<file path="src/rtl/alu_pkg.sv">
// Shared ALU definitions: function codes and the arbiter's port identifier.
package alu_pkg;

    localparam int FN_W = 6;

    localparam logic [FN_W-1:0] FN_CMPEQ = 6'b000011;
    localparam logic [FN_W-1:0] FN_CMPLT = 6'b000101;
    localparam logic [FN_W-1:0] FN_CMPLE = 6'b000111;
    localparam logic [FN_W-1:0] FN_ADD   = 6'b010000;
    localparam logic [FN_W-1:0] FN_SUB   = 6'b010001;
    localparam logic [FN_W-1:0] FN_AND   = 6'b101000;
    localparam logic [FN_W-1:0] FN_OR    = 6'b101110;
    localparam logic [FN_W-1:0] FN_XOR   = 6'b100110;
    localparam logic [FN_W-1:0] FN_A     = 6'b101010;
    localparam logic [FN_W-1:0] FN_SHL   = 6'b110000;
    localparam logic [FN_W-1:0] FN_SHR   = 6'b110001;
    localparam logic [FN_W-1:0] FN_SRA   = 6'b110011;

    // Identifies a requester; also the encoding of the round-robin pointer.
    typedef enum logic {
        PORT0 = 1'b0,
        PORT1 = 1'b1
    } port_e;

endpackage

</file>
<file path="src/rtl/alu_rsp_slot.sv">
// One-entry response register for one arbiter port. Loads the ALU result
// on a grant and holds it until the consumer takes it.
module alu_rsp_slot
    import alu_pkg::*;
#(
    parameter int W = 32
) (
    input  logic         clk,
    input  logic         reset,
    input  logic         load,
    input  logic [W-1:0] load_data,
    input  logic         rsp_ready,
    output logic         rsp_valid,
    output logic [W-1:0] rsp_data,
    output logic         free
);

    logic         valid_q, valid_d;
    logic [W-1:0] data_q, data_d;

    // The slot can take a new result when empty or when it drains this cycle.
    assign free      = ~valid_q | rsp_ready;
    assign rsp_valid = valid_q;
    assign rsp_data  = data_q;

    // Next-state: a load wins over a drain so back-to-back results stream.
    always_comb begin
        // NOTE: defaults first so every path assigns each signal; no latch is inferred.
        valid_d = valid_q;
        data_d  = data_q;
        if (load) begin
            valid_d = 1'b1;
            data_d  = load_data;
        end else if (rsp_ready) begin
            valid_d = 1'b0;
        end
    end

    // Slot registers with synchronous reset.
    always_ff @(posedge clk) begin
        // NOTE: sequential state uses <= only; the data register is reset too so rsp_data reads 0 out of reset.
        if (reset) begin
            valid_q <= 1'b0;
            data_q  <= '0;
        end else begin
            valid_q <= valid_d;
            data_q  <= data_d;
        end
    end

endmodule

</file>
<file path="src/rtl/alu_arbiter.sv">
// Round-robin arbiter sharing one combinational ALU between the execute
// stage (port 0) and the address/branch helper (port 1). Results return one
// cycle after acceptance through a per-port response slot.
module alu_arbiter
    import alu_pkg::*;
#(
    parameter int W     = 32,
    parameter int CNT_W = 16
) (
    input  logic             clk,
    input  logic             reset,
    input  logic             req0_valid,
    output logic             req0_ready,
    input  logic [W-1:0]     req0_a,
    input  logic [W-1:0]     req0_b,
    input  logic [5:0]       req0_fn,
    input  logic             req1_valid,
    output logic             req1_ready,
    input  logic [W-1:0]     req1_a,
    input  logic [W-1:0]     req1_b,
    input  logic [5:0]       req1_fn,
    output logic             rsp0_valid,
    input  logic             rsp0_ready,
    output logic [W-1:0]     rsp0_data,
    output logic             rsp1_valid,
    input  logic             rsp1_ready,
    output logic [W-1:0]     rsp1_data,
    output logic [W-1:0]     alu_a,
    output logic [W-1:0]     alu_b,
    output logic [5:0]       alu_fn,
    input  logic [W-1:0]     alu_out,
    output logic [CNT_W-1:0] gnt0_cnt,
    output logic [CNT_W-1:0] gnt1_cnt
);

    logic             free0, free1;
    logic             elig0, elig1;
    logic             gnt0, gnt1;
    port_e            last_grant_q, last_grant_d;
    logic [CNT_W-1:0] gnt0_cnt_q, gnt0_cnt_d;
    logic [CNT_W-1:0] gnt1_cnt_q, gnt1_cnt_d;

    // Eligibility and round-robin grant; nothing is accepted while in reset.
    always_comb begin
        elig0 = req0_valid & free0 & ~reset;
        elig1 = req1_valid & free1 & ~reset;
        gnt0  = elig0 & (~elig1 | (last_grant_q == PORT1));
        gnt1  = elig1 & (~elig0 | (last_grant_q == PORT0));
    end

    assign req0_ready = gnt0;
    assign req1_ready = gnt1;

    // Steer the granted port's operands to the ALU; port 0 when idle.
    always_comb begin
        alu_a  = req0_a;
        alu_b  = req0_b;
        alu_fn = req0_fn;
        if (gnt1) begin
            alu_a  = req1_a;
            alu_b  = req1_b;
            alu_fn = req1_fn;
        end
    end

    // Round-robin pointer and saturating grant counters.
    always_comb begin
        last_grant_d = last_grant_q;
        gnt0_cnt_d   = gnt0_cnt_q;
        gnt1_cnt_d   = gnt1_cnt_q;
        if (gnt0) begin
            last_grant_d = PORT0;
        end else if (gnt1) begin
            last_grant_d = PORT1;
        end
        if (gnt0 && (gnt0_cnt_q != '1)) begin
            gnt0_cnt_d = gnt0_cnt_q + CNT_W'(1);
        end
        if (gnt1 && (gnt1_cnt_q != '1)) begin
            gnt1_cnt_d = gnt1_cnt_q + CNT_W'(1);
        end
    end

    // Arbiter state; PORT1 at reset so port 0 wins the first tie.
    always_ff @(posedge clk) begin
        if (reset) begin
            last_grant_q <= PORT1;
            gnt0_cnt_q   <= '0;
            gnt1_cnt_q   <= '0;
        end else begin
            last_grant_q <= last_grant_d;
            gnt0_cnt_q   <= gnt0_cnt_d;
            gnt1_cnt_q   <= gnt1_cnt_d;
        end
    end

    assign gnt0_cnt = gnt0_cnt_q;
    assign gnt1_cnt = gnt1_cnt_q;

    alu_rsp_slot #(.W(W)) u_slot0 (
        .clk       (clk),
        .reset     (reset),
        .load      (gnt0),
        .load_data (alu_out),
        .rsp_ready (rsp0_ready),
        .rsp_valid (rsp0_valid),
        .rsp_data  (rsp0_data),
        .free      (free0)
    );

    alu_rsp_slot #(.W(W)) u_slot1 (
        .clk       (clk),
        .reset     (reset),
        .load      (gnt1),
        .load_data (alu_out),
        .rsp_ready (rsp1_ready),
        .rsp_valid (rsp1_valid),
        .rsp_data  (rsp1_data),
        .free      (free1)
    );

endmodule

</file>
<file path="config.mk">
export PLATFORM = asap7
export DESIGN_NAME = alu_arbiter
export DESIGN_NICKNAME = d
export VERILOG_FILES = /design/src/rtl/alu_pkg.sv /design/src/rtl/alu_rsp_slot.sv /design/src/rtl/alu_arbiter.sv
export SDC_FILE = /design/constraint.sdc
export NUM_CORES = 1
export LEC_CHECK = 0
export ABC_AREA = 1
export BUFFER_PORTS_ARGS = -buffer_cell BUFx2_ASAP7_75t_R
export CORE_ASPECT_RATIO = 1.75
export CORE_UTILIZATION = 30
export CORNER = BC
export DETAILED_ROUTE_END_ITERATION = 10
export GPL_TIMING_DRIVEN = 0
export PLACE_DENSITY_LB_ADDON = 0.3
export SLEW_MARGIN = 40
export SYNTH_ARGS = -nofsm -noshare
export SYNTH_HDL_FRONTEND = slang
export SYNTH_SLANG_ARGS = --single-unit
</file>
<file path="constraint.sdc">
# times in ps, capacitances in fF
create_clock -name clk -period 190 [get_ports clk]
set_clock_uncertainty 15 [all_clocks]
set_input_delay 28.5 -clock clk [delete_from_list [all_inputs] [get_ports clk]]
set_output_delay 28.5 -clock clk [all_outputs]
set_load 0.5 [all_outputs]
</file>
# Yosys cells after proc, flatten, opt, wreduce, memory -nomap -nowiden
# Cells that the tools add are included.
# Widths: inputs -> output; s select.
dict set report word_totals {
  out_inout_bits 170
  register_bits 99
}
dict set report op_classes {
  addsub 2
  n_bitwise 16
  eq_ne 2
  mux 9
  n_reduce_logical 5
}
# op n
set ops {}
lappend ops {{$mux 32} 2}
lappend ops {{$add 16x1->16 const B} 2}
lappend ops {{$ne 16x16->1 const B} 2}
lappend ops {{$and 1x1->1} 6}
lappend ops {{$mux 1} 6}
lappend ops {{$mux 6} 1}
lappend ops {{$not 1->1} 6}
lappend ops {{$reduce_bool 2->1} 3}
lappend ops {{$or 1x1->1} 4}
lappend ops {{$logic_and 1x1->1} 2}

# Logic depth before layout (Yosys ltp)
# Gate-level depths: netlist of the first run.
dict set report depth {
  depth_word 9
  mapped_depth 9
  ltp_nobuf 8
}

# Hierarchy
# Synthesis of the first run repeated with hierarchy kept, for this count alone.
dict set report unflattened {
  cells_unflattened 817
  area_unflattened_um2 100.602
}
# mod area_each_um2 cells_per_inst n_inst
set by_module_without_submodules {}
lappend by_module_without_submodules {alu_rsp_slot 26.273 177 2}
lappend by_module_without_submodules {alu_arbiter 48.056 463 1}

# Worst setup path after synthesis of the first run
# No wires, ideal clock.
dict set report synth_path {
  path_type {reg-to-reg}
  startpoint {reg gnt0_cnt_q[0], in the netlist gnt0_cnt[0]}
  endpoint {reg gnt0_cnt_q[10], in the netlist gnt0_cnt[10]}
  path_stages_with_launch 9
  arrival_time_ps 177.5
  t_required_ps 165.0
  path_buffers 1
  period_less_slack_ps 202.5
  setup_ps 10.0
  path_slack_ps -12.5
  cell_sequence {DFFHQNx1 > NOR2x2 > NAND2x2 > NOR2x2 > NAND2x1 > OAI21x1 > BUFx6f > OAI21x1 > NOR2x2}
}
dict set report synth_between {
  elab_chain_len 2
  word_cells_on_any_way 3
  classes_between {add/sub: 1; eq/ne: 1; reduce/logical: 1}
}
# element line_no
set synth_lines {}
lappend synth_lines {{start, declared} alu_arbiter.sv:40} ;# logic [CNT_W-1:0] gnt0_cnt_q, gnt0_cnt_d;
lappend synth_lines {{start signal, assigned} alu_arbiter.sv:92} ;# gnt0_cnt_q <= gnt0_cnt_d;
lappend synth_lines {{parallel branches: the longest is 2 deep, another holds $add 16x1->16} n/a}
# Parallel ways; which one is timed is not known.
# A chain may end at the register's enable or synchronous reset.

# Worst setup path after layout of the first run
dict set report layout_path {
  startpoint {reg u_slot0.valid_q, in the netlist u_slot0.rsp_valid}
  endpoint {out alu_b[7]}
}
dict set report layout_between {
  elab_chain_len 8
}
# element line_no
set layout_lines {}
lappend layout_lines {{start, declared} alu_rsp_slot.sv:18} ;# logic valid_q, valid_d;
lappend layout_lines {{start signal, assigned} alu_rsp_slot.sv:46} ;# valid_q <= valid_d;
lappend layout_lines {{$not 1->1} alu_rsp_slot.sv:22} ;# assign free = ~valid_q | rsp_ready;
lappend layout_lines {{$or 1x1->1} alu_rsp_slot.sv:22}
lappend layout_lines {{$and 1x1->1 (2 in a row)} alu_arbiter.sv:45} ;# elig0 = req0_valid & free0 & ~reset;
lappend layout_lines {{$not 1->1} alu_arbiter.sv:48} ;# gnt1 = elig1 & (~elig0 | (last_grant_q == PORT0));
lappend layout_lines {{$or 1x1->1} alu_arbiter.sv:48}
lappend layout_lines {{$and 1x1->1} alu_arbiter.sv:48}
lappend layout_lines {{$mux 32} alu_arbiter.sv:59} ;# if (gnt1) begin
lappend layout_lines {{end, declared} alu_arbiter.sv:29} ;# output logic [W-1:0] alu_b,
# Every way passes these cells.

==> results of run 1 <==
## flip-flops by register name, indices dropped and copies added (netlist names)
name               count
u_slot1.rsp_data      32
gnt0_cnt              16
gnt1_cnt              16
u_slot1.rsp_valid      1
u_slot0.rsp_valid      1
u_slot0.rsp_data      32
last_grant_q           1
## cell type report
cell class / count / area (sq um)
fill: 1460 / 142.1
multi-input combinational: 483 / 46.74
sequential: 99 / 28.93
clock inverter: 5 / 0.9769
clock buffer: 11 / 2.449
timing repair buffer: 469 / 37.86
buffer: 47 / 6.299
tap: 162 / 4.724
inverter: 114 / 5.132
## cells in the final DEF (no fill, tap or decap)
cell type and n:
BUFx24 2, INVx4 1, BUFx6f 38, CKINVDCx6p67 1, OAI21x1 20, NAND2x2 19, BUFx8 9, BUFx4f 7
AO32x1 2, INVx1 108, AND3x1 138, BUFx12f 14, AOI21x1 43, XOR2x2 12, NAND3x1 1, NOR2x1 50
BUFx2 401, INVx3 3, BUFx3 56, CKINVDCx5p33 1, NAND2x1 46, INVx2 3, DFFHQNx1 95, NOR2x2 8
DFFHQNx2 4, INVx6 2, AND2x2 6, NOR3x1 1, AO21x1 136, OR3x1 1
## repair_timing
action,in CTS,in global routing
hold endpoints to repair,70,0
pin swaps,14,14
gates resized for setup,105,78
hold buffers,70,0
endpoints found under the setup margin,156,167
setup buffers,24,19
cloned,8,6
## worst min-delay path by stage
stage	start	end	cells after the start
2_1_floorplan	alu_out[0]	u_slot1.rsp_data[0]$_SDFFE_PP0P_	1
3_3_place_gp	gnt0_cnt[15]$_SDFFE_PP0P_	gnt0_cnt[15]$_SDFFE_PP0P_	1
3_5_place_dp	gnt0_cnt[15]$_SDFFE_PP0P_	gnt0_cnt[15]$_SDFFE_PP0P_	1
4_1_cts	reset	last_grant_q$_SDFFE_PP1P_	3
5_1_grt	reset	last_grant_q$_SDFFE_PP1P_	3
6_report	reset	last_grant_q$_SDFFE_PP1P_	3
## worst max-delay path: cells and delay by family (launching register included)
kind	cells	cell delay [ps]
AND/OR/NAND/NOR	2	36
AO/OA/AOI/OAI	2	23
buffers and inverters	4	58
flip-flops	1	42
## routing by layer
layer  vias to the layer above  wire, microns
M7                           -              0
M6                           0              0
M5                           0            108
M4                         116            440
M3                         553           1581
M2                        4232            907
M1                        3377              -
## kinds of logic after synthesis
logic type | Yosys count | share of synthesized area
compound gates | 201 | 0.2326
xor+xnor | 12 | 0.02298
buf+inv | 163 | 0.1067
flops | 99 | 0.3448
simple gates | 270 | 0.2929
## metrics by stage
step           setup slack, ps  hold WS, ps  utilization  cell area, sq um  setup TNS [ps]
6_report                -62.25        3.291       0.4838             133.1           -5988
5_1_grt                 -69.07       0.9655       0.4838             133.1           -7190
4_1_cts                 -61.50       0.6840       0.4673             128.6           -5106
3_5_place_dp            -40.33        21.63       0.4142             114.0           -3544
3_3_place_gp            -40.28        21.28       0.4142             114.0           -3352
2_1_floorplan           -5.806        17.08            -             84.02          -39.03
## power by group
part	internal, mW	total, mW	leakage, nW	switching, mW
clock	0.379	0.708	2.74	0.330
combinational	0.392	0.667	68.8	0.276
sequential	0.846	0.861	16.3	0.0155
==> impl_metrics.env, run 1 <==
export IMPL_drt_initial_drc_count=117
export IMPL_die_h_microns=24.10
export IMPL_die_w_microns=14.63
export IMPL_finalMaxSlewViolations=0
export IMPL_cp_end_kind="output pin"
export IMPL_nets=1401
export IMPL_wl_per_cell_microns=2.185
export IMPL_syn_avg_cell_area_sq_um=0.1124
export IMPL_drc_errors=0
export IMPL_cts_root_buffer="BUFx8"
export IMPL_yosysTopAreaCell="DFFHQNx1"
export IMPL_ys_ff_latch=99
export IMPL_synth_cells=745
export IMPL_hpwlAfterDp_microns=2356
export IMPL_worst_pin_slew_ps=55.56
export IMPL_synth_top_flop_cell="DFFHQNx1"
export IMPL_grtUsagem3=0.2300
export IMPL_cts_made_buffers=9
export IMPL_status="finished, violations left"
export IMPL_crit_chain="INVx2 -> AOI21x1 -> NAND2x2 -> BUFx6f -> BUFx12f -> AND3x1 -> AO21x1 -> BUFx2"
export IMPL_start_util=0.3043
export IMPL_critPathLaunchType="flip-flop"
export IMPL_path_clk_slew_ps=15
export IMPL_rsz0062_at_grt="true"
export IMPL_ys_warn_count=1
export IMPL_synth_most_common_cell="AND3x1"
export IMPL_cts_buffer_depth=2
export IMPL_worstSetupEndpoint="alu_b[7]"
export IMPL_hold_violations=0
export IMPL_cap_violations=0
export IMPL_layout_setup_ws_ps=-62.25
export IMPL_path_max_fanout=10
export IMPL_synth_common_cells="AND3x1, AO21x1, INVx1"
export IMPL_std_cell_rows=81
export IMPL_finalCritPeriodShare=1.328
export IMPL_critPathMaxStageDelay_ps=42
export IMPL_violations="setup timing"
export IMPL_grt_use_m4=0.05280
export IMPL_clk_latency_ps=44
export IMPL_p_per_area_nw_per_um2=16800
export IMPL_relSlewSlack=0.8264
export IMPL_die_area_sq_um=352.5
export IMPL_r2r_start="u_slot1.rsp_valid$_SDFFE_PP0P_"
export IMPL_vdd_drop_max_mv=7.605
export IMPL_synth_cell_types=22
export IMPL_grt_pass1_vias=8137
export IMPL_insertedDiodeCount=0
export IMPL_crit_arrival_ps=209
export IMPL_areaGrowthSynthToFinish_pct=58.98
export IMPL_drive_above_1_share=0.4780
export IMPL_ctsHtreeMaxLevel=3
export IMPL_wirelength_microns=3037
export IMPL_routabilityCongestion=0.6052
export IMPL_power_total_mw=2.237
export IMPL_required_ps=147
export IMPL_mappedNetlistNets=923
export IMPL_postRouteAntennaNets=0
export IMPL_cts_sinks=99
export IMPL_hp_class="in -> reg"
export IMPL_yosysTopAreaCellShare=0.3448
export IMPL_cts_tree="built"
export IMPL_grt_busiest_layer="M3"
export IMPL_io_buffers=346
export IMPL_via_per_inst=5.955
export IMPL_rrSetupSlack_ps=-31
export IMPL_p_leak_nw=87.86
export IMPL_route_vias_total=8278
export IMPL_synthArstFlopShare=0
export IMPL_stdcell_count=1390
export IMPL_dp_cells=1253
export IMPL_min_period_ps=252.3
export IMPL_globalRouteOverflowTotal=0
export IMPL_grt_pass1_wl_microns=4369
export IMPL_syn_area_sq_um=83.73
export IMPL_crit_type="reg -> out"
export IMPL_ys_seq_area_frac=0.3448
export IMPL_r2r_end="gnt0_cnt[11]$_SDFFE_PP0P_"
export IMPL_setup_viol_count_final=155
export IMPL_track_usage=0.09971
export IMPL_fmax_mhz=3964
export IMPL_first_pass_iters=3
export IMPL_coreArea_sq_um=275.2
export IMPL_grt_max_degree=19
export IMPL_boundaryPins=348
export IMPL_m2_usage=0.1712
export IMPL_cp_startpoint="u_slot0.rsp_valid$_SDFFE_PP0P_"
export IMPL_synth_area_top_cells="DFFHQNx1, AND3x1, AO21x1"
export IMPL_rr_worst_depth=11
export IMPL_slowest_stage="DFFHQNx1"
No activity file was read; power rests on OpenSTA's default activity.
==> run 2, diff against run 1 <==
Settings changed: CORE_ASPECT_RATIO 1.75 to default.
==> impl_metrics.env, run 2 (synthesized netlist as in run 1, its figures left out) <==
export IMPL_status="finished, violations left"
export IMPL_violations="setup timing"
export IMPL_io_buffers=346
export IMPL_std_cell_rows=61
export IMPL_cts_root_buffer="BUFx4"
export IMPL_place_area_sq_um=112.8
export IMPL_areaGrowthSynthToFinish_pct=54.50
export IMPL_combPwrFrac=0.309
export IMPL_cts_sinks=99
export IMPL_start_util=0.3057
export IMPL_switchingPower_uw=606.9
export IMPL_worst_pin_slew_ps=52.00
export IMPL_critPathMaxStageDelay_ps=48
export IMPL_relSlewSlack=0.8375
export IMPL_required_ps=147
export IMPL_final_util=0.4723
export IMPL_nFillCells=1443
export IMPL_cp_end_kind="output pin"
export IMPL_worstHoldStart="reset"
export IMPL_path_max_fanout=10
export IMPL_cts_buffer_depth=2
export IMPL_hold_violations=0
export IMPL_p_per_area_nw_per_um2=15370
export IMPL_hpwlAfterDp_microns=2222
export IMPL_wl_per_cell_microns=2.093
export IMPL_finalMaxSlewViolations=0
export IMPL_first_pass_iters=4
export IMPL_final_cell_mix="BUFx2, AND3x1, AO21x1"
export IMPL_drt_initial_drc_count=116
export IMPL_wirelength_microns=2865
export IMPL_multiInputGateArea_sq_um=46.34
export IMPL_drive_above_1_share=0.4868
export IMPL_path_clk_slew_ps=25
export IMPL_finalCritPeriodShare=1.387
export IMPL_wl_m3_microns=1326
export IMPL_cp_startpoint="u_slot1.rsp_valid$_SDFFE_PP0P_"
export IMPL_die_w_microns=18.71
export IMPL_final_common_cell="BUFx2"
export IMPL_critPathLaunchType="flip-flop"
export IMPL_p_int_mw=1.382
export IMPL_insertedDiodeCount=0
export IMPL_routabilityCongestion=0.5984
export IMPL_cts_made_buffers=9
export IMPL_wl_m2_microns=986
export IMPL_crit_chain="OAI21x1 -> NOR2x2 -> BUFx6f -> BUFx3 -> AND3x1 -> AO21x1 -> BUFx2"
export IMPL_clk_latency_ps=52
export IMPL_vdd_drop_max_mv=6.625
export IMPL_die_h_microns=18.71
export IMPL_drc_errors=0
export IMPL_route_vias_total=8496
export IMPL_boundaryPins=348
export IMPL_wl_m4_microns=385
export IMPL_ctsHtreeMaxLevel=3
export IMPL_globalRouteOverflowTotal=0
export IMPL_hp_class="in -> reg"
export IMPL_cap_violations=0
export IMPL_power_frac_seq=0.431
export IMPL_die_area_sq_um=349.9
export IMPL_final_area_sq_um=129.4
export IMPL_setup_viol_count_final=165
export IMPL_postRouteAntennaNets=0
export IMPL_crit_arrival_ps=220
export IMPL_grt_pass1_vias=8045
export IMPL_layout_setup_ws_ps=-73.49
export IMPL_slowest_stage="DFFHQNx1"
export IMPL_grt_max_degree=20
export IMPL_grt_pass1_wl_microns=4176
export IMPL_fmax_mhz=3795
export IMPL_ff_latch_area_sq_um=28.99
export IMPL_via_per_inst=6.206
export IMPL_crit_type="reg -> out"
export IMPL_cp_top_family="buffers and inverters"
export IMPL_switching_share=0.3052
export IMPL_track_usage=0.09428
export IMPL_p_leak_nw=82.90
export IMPL_crit_buf_inv=3
export IMPL_nets=1420
export IMPL_pwr_share_clk=0.259
export IMPL_r2r_start="u_slot1.rsp_valid$_SDFFE_PP0P_"
export IMPL_place_ws_ps=-40.52
export IMPL_rsz0062_at_grt="true"
export IMPL_min_period_ps=263.5
export IMPL_cts_tree="built"
export IMPL_coreArea_sq_um=273.9
==> run 2: cell count changes in the layout (fill, tap and decap cells not counted), sizes merged <==
cell / change
BUF: +18
CKINVDC: +2
INV: -1
==> run 2: per-layer routing <==
| layer | share of wire | GRT usage |
|---|---|---|
| M7 | 0 | 0 |
| M6 | 0 | 0 |
| M5 | 0.058 | 0.03440 |
| M4 | 0.13 | 0.03713 |
| M3 | 0.46 | 0.1932 |
| M2 | 0.34 | 0.1959 |
==> run 2: path summary, 6_finish.rpt <==
path / cells past startpoint / slack [ps] / endpoint
max: 7 / -73 / alu_a[21]
min: 4 / 5 / gnt1_cnt[1]$_SDFFE_PP0P_
max reg2reg: 11 / -38 / gnt1_cnt[0]$_SDFFE_PP0P_
min reg2reg: 1 / 22 / gnt0_cnt[15]$_SDFFE_PP0P_
==> run 2: worst reg2reg max path, stage by stage, from the launching register on <==
cell      delay, ps
DFFHQNx1         48
OAI21x1          16
NOR2x2           15
BUFx6f           17
BUFx3            14
INVx2             6
NOR2x2           13
BUFx6f           18
NAND2x2          15
BUFx6f           16
XOR2x2           20
NOR2x1            7
==> run 2: power by group through the flow <==
stage | Clock, mW | Sequential [mW] | Combinational, mW
after global routing | 0.546 | 0.860 | 0.643
final | 0.516 | 0.858 | 0.615
after global placement | 0 | 0.889 | 0.506
after floorplan | 0 | 0.888 | 0.271
after CTS | 0.525 | 0.858 | 0.591
after detailed placement | 0 | 0.889 | 0.506
==> run 2: final cells by class <==
| cell class | instances | share of cell area |
|---|---|---|
| buffer | 49 | 0.04316 |
| sequential | 99 | 0.2241 |
| tap | 122 | 0.02750 |
| inverter | 114 | 0.03990 |
| clock inverter | 6 | 0.01228 |
| multi-input combinational | 483 | 0.3582 |
| timing repair buffer | 486 | 0.2860 |
| clock buffer | 10 | 0.008903 |
==> run 2: timing repair <==
action,in CTS,in global routing
resized for setup,63,41
hold buffers,107,0
setup endpoints to repair,160,171
endpoints found under the hold margin,70,0
gates cloned,3,3
pin swaps,16,9
setup buffers,9,21
==> run 2: stage by stage <==
| stage | hold WS (ps) | std cells | TNS, ps | power [mW] |
|---|---|---|---|---|
| final | 5.233 | 1369 | -6766 | 1.989 |
| after global routing | 5.400 | 1369 | -8311 | 2.048 |
| after floorplan | 17.08 | 745 | -39.03 | 1.159 |
| after CTS | 4.723 | 1348 | -6090 | 1.973 |
| after detailed placement | 21.70 | 1213 | -3483 | 1.395 |
| after global placement | 21.43 | 1213 | -3411 | 1.395 |
==> run 3, diff against run 2 <==
Settings changed: CTS_BUF_LIST from default to BUFx16f_ASAP7_75t_R.
==> impl_metrics.env, run 3 (synthesized netlist as in run 1, its figures left out) <==
export IMPL_grt_pass1_wl_microns=4201
export IMPL_status="finished, violations left"
export IMPL_cp_top_family="buffers and inverters"
export IMPL_die_area_sq_um=349.9
export IMPL_cts_buffer_depth=2
export IMPL_wl_m3_microns=1366
export IMPL_cap_violations=0
export IMPL_crit_chain="OAI21x1 -> NOR2x2 -> BUFx6f -> BUFx6f -> AND3x1 -> AO21x1 -> BUFx2"
export IMPL_min_period_ps=248.5
export IMPL_drive_above_1_share=0.4811
export IMPL_critPathLaunchType="flip-flop"
export IMPL_worst_pin_slew_ps=52.35
export IMPL_grt_max_degree=20
export IMPL_place_area_sq_um=112.8
export IMPL_required_ps=147
export IMPL_cts_sinks=99
export IMPL_min_to="u_slot0.rsp_data[22]$_SDFFE_PP0P_"
export IMPL_cts_made_buffers=9
export IMPL_die_h_microns=18.71
export IMPL_wl_per_cell_microns=2.155
export IMPL_track_usage=0.09529
export IMPL_crit_arrival_ps=205
export IMPL_std_cell_rows=61
export IMPL_io_buffers=346
export IMPL_rr_worst_depth=10
export IMPL_critPathMaxStageDelay_ps=45
export IMPL_r2r_start="u_slot1.rsp_valid$_SDFFE_PP0P_"
export IMPL_crit_buf_inv=3
export IMPL_cts_tree="built"
export IMPL_dp_cells=1213
export IMPL_die_w_microns=18.71
export IMPL_routabilityCongestion=0.5984
export IMPL_stdcell_count=1340
export IMPL_cts_root_buffer="BUFx16f"
export IMPL_power_total_mw=2.357
export IMPL_worstHoldStart="alu_out[22]"
export IMPL_path_clk_slew_ps=13
export IMPL_hold_violations=0
export IMPL_hpwlAfterDp_microns=2222
export IMPL_wl_m4_microns=381
export IMPL_hp_class="in -> reg"
export IMPL_via_per_inst=6.222
export IMPL_violations="setup timing"
export IMPL_path_max_fanout=10
export IMPL_rrSetupSlack_ps=-23
export IMPL_wl_m2_microns=980
export IMPL_crit_type="reg -> out"
export IMPL_layout_setup_ws_ps=-58.50
export IMPL_postRouteAntennaNets=0
export IMPL_r2r_end="gnt1_cnt[0]$_SDFFE_PP0P_"
export IMPL_globalRouteOverflowTotal=0
export IMPL_final_common_cell="BUFx2"
export IMPL_insertedDiodeCount=0
export IMPL_p_leak_nw=89.79
export IMPL_coreArea_sq_um=273.9
export IMPL_start_util=0.3057
export IMPL_hold_depth=3
export IMPL_rsz0062_at_grt="true"
export IMPL_setup_viol_count_final=155
export IMPL_drc_errors=0
export IMPL_nets=1391
export IMPL_ff_latch_area_sq_um=28.91
export IMPL_fmax_mhz=4024
export IMPL_ctsHtreeMaxLevel=3
export IMPL_p_per_area_nw_per_um2=17710
export IMPL_drt_initial_drc_count=130
export IMPL_nFillCells=1419
export IMPL_first_pass_iters=4
export IMPL_boundaryPins=348
export IMPL_finalMaxSlewViolations=0
export IMPL_slowest_stage="DFFHQNx1"
export IMPL_worst_path_most_repeated_cell="BUFx6f"
export IMPL_grt_pass1_vias=7970
export IMPL_final_area_sq_um=133.1
export IMPL_wirelength_microns=2888
export IMPL_vdd_drop_max_mv=12.05
export IMPL_finalCritPeriodShare=1.308
export IMPL_multiInputGateArea_sq_um=47.33
export IMPL_final_cell_mix="BUFx2, AND3x1, AO21x1"
export IMPL_route_vias_total=8337
export IMPL_areaGrowthSynthToFinish_pct=58.96
export IMPL_clk_latency_ps=42
export IMPL_cp_end_kind="output pin"
export IMPL_relSlewSlack=0.8364
[run 3: cell types whose count changed in the layout (fill, tap and decap cells not counted), sizes merged]
| cell | previous run | this run |
|---|---|---|
| BUF | 545 | 515 |
| INV | 116 | 117 |
[run 3: tightest hold or removal path, delay by kind of cell]
| kind | cells | cell delay [ps] |
|---|---|---|
| buffers and inverters | 2 | 24 |
| AOI/OAI and AO/OA | 1 | 15 |
[run 3: cell type report]
cell class,count,share of cell area
Timing Repair Buffer,460,0.2797
Tap cell,122,0.02673
Multi-Input combinational cell,483,0.3556
Clock inverter,7,0.01238
Buffer,46,0.04831
Inverter,114,0.03845
Sequential cell,99,0.2172
Clock buffer,9,0.02169
[run 3: worst max-delay path by stage]
stage / from / end / slack [ps] / cells past startpoint
after CTS: u_slot1.rsp_valid$_SDFFE_PP0P_ / alu_a[13] / -61 / 7
after detailed placement: u_slot0.rsp_valid$_SDFFE_PP0P_ / alu_fn[4] / -41 / 8
after floorplan: gnt0_cnt[0]$_SDFFE_PP0P_ / gnt0_cnt[10]$_SDFFE_PP0P_ / -6 / 8
after global placement: u_slot0.rsp_valid$_SDFFE_PP0P_ / alu_fn[4] / -39 / 8
after global routing: u_slot1.rsp_valid$_SDFFE_PP0P_ / alu_a[6] / -67 / 7
final: u_slot1.rsp_valid$_SDFFE_PP0P_ / alu_a[6] / -58 / 7
[run 3: where the power goes]
part	switching (mW)	internal [mW]
registers	0.0168	0.849
logic	0.267	0.377
clock network	0.384	0.464
[run 3: per-layer routing]
layer / part of all wire / track usage
M2: 0.34 / 0.1951
M3: 0.47 / 0.2001
M4: 0.13 / 0.03815
M5: 0.055 / 0.03076
M6: 0 / 0
M7: 0 / 0
[run 3: repair_timing]
action                                  CTS  global route
cloned                                   11             1
hold endpoints to repair                 68            15
endpoints found under the setup margin  155           168
hold buffers                             58             9
pin swaps                                21            30
setup buffers                            33            10
gates resized for setup                 158            54
[run 3: through the flow]
step	utilization	TNS, ps	hold slack (ps)	worst slack [ps]
2_1_floorplan	-	-39.03	17.08	-5.806
3_3_place_gp	0.4118	-3411	21.43	-39.33
3_5_place_dp	0.4118	-3483	21.70	-40.52
4_1_cts	0.4800	-5639	0.02452	-60.77
5_1_grt	0.4859	-6040	3.205	-66.67
6_report	0.4859	-4779	4.524	-58.50
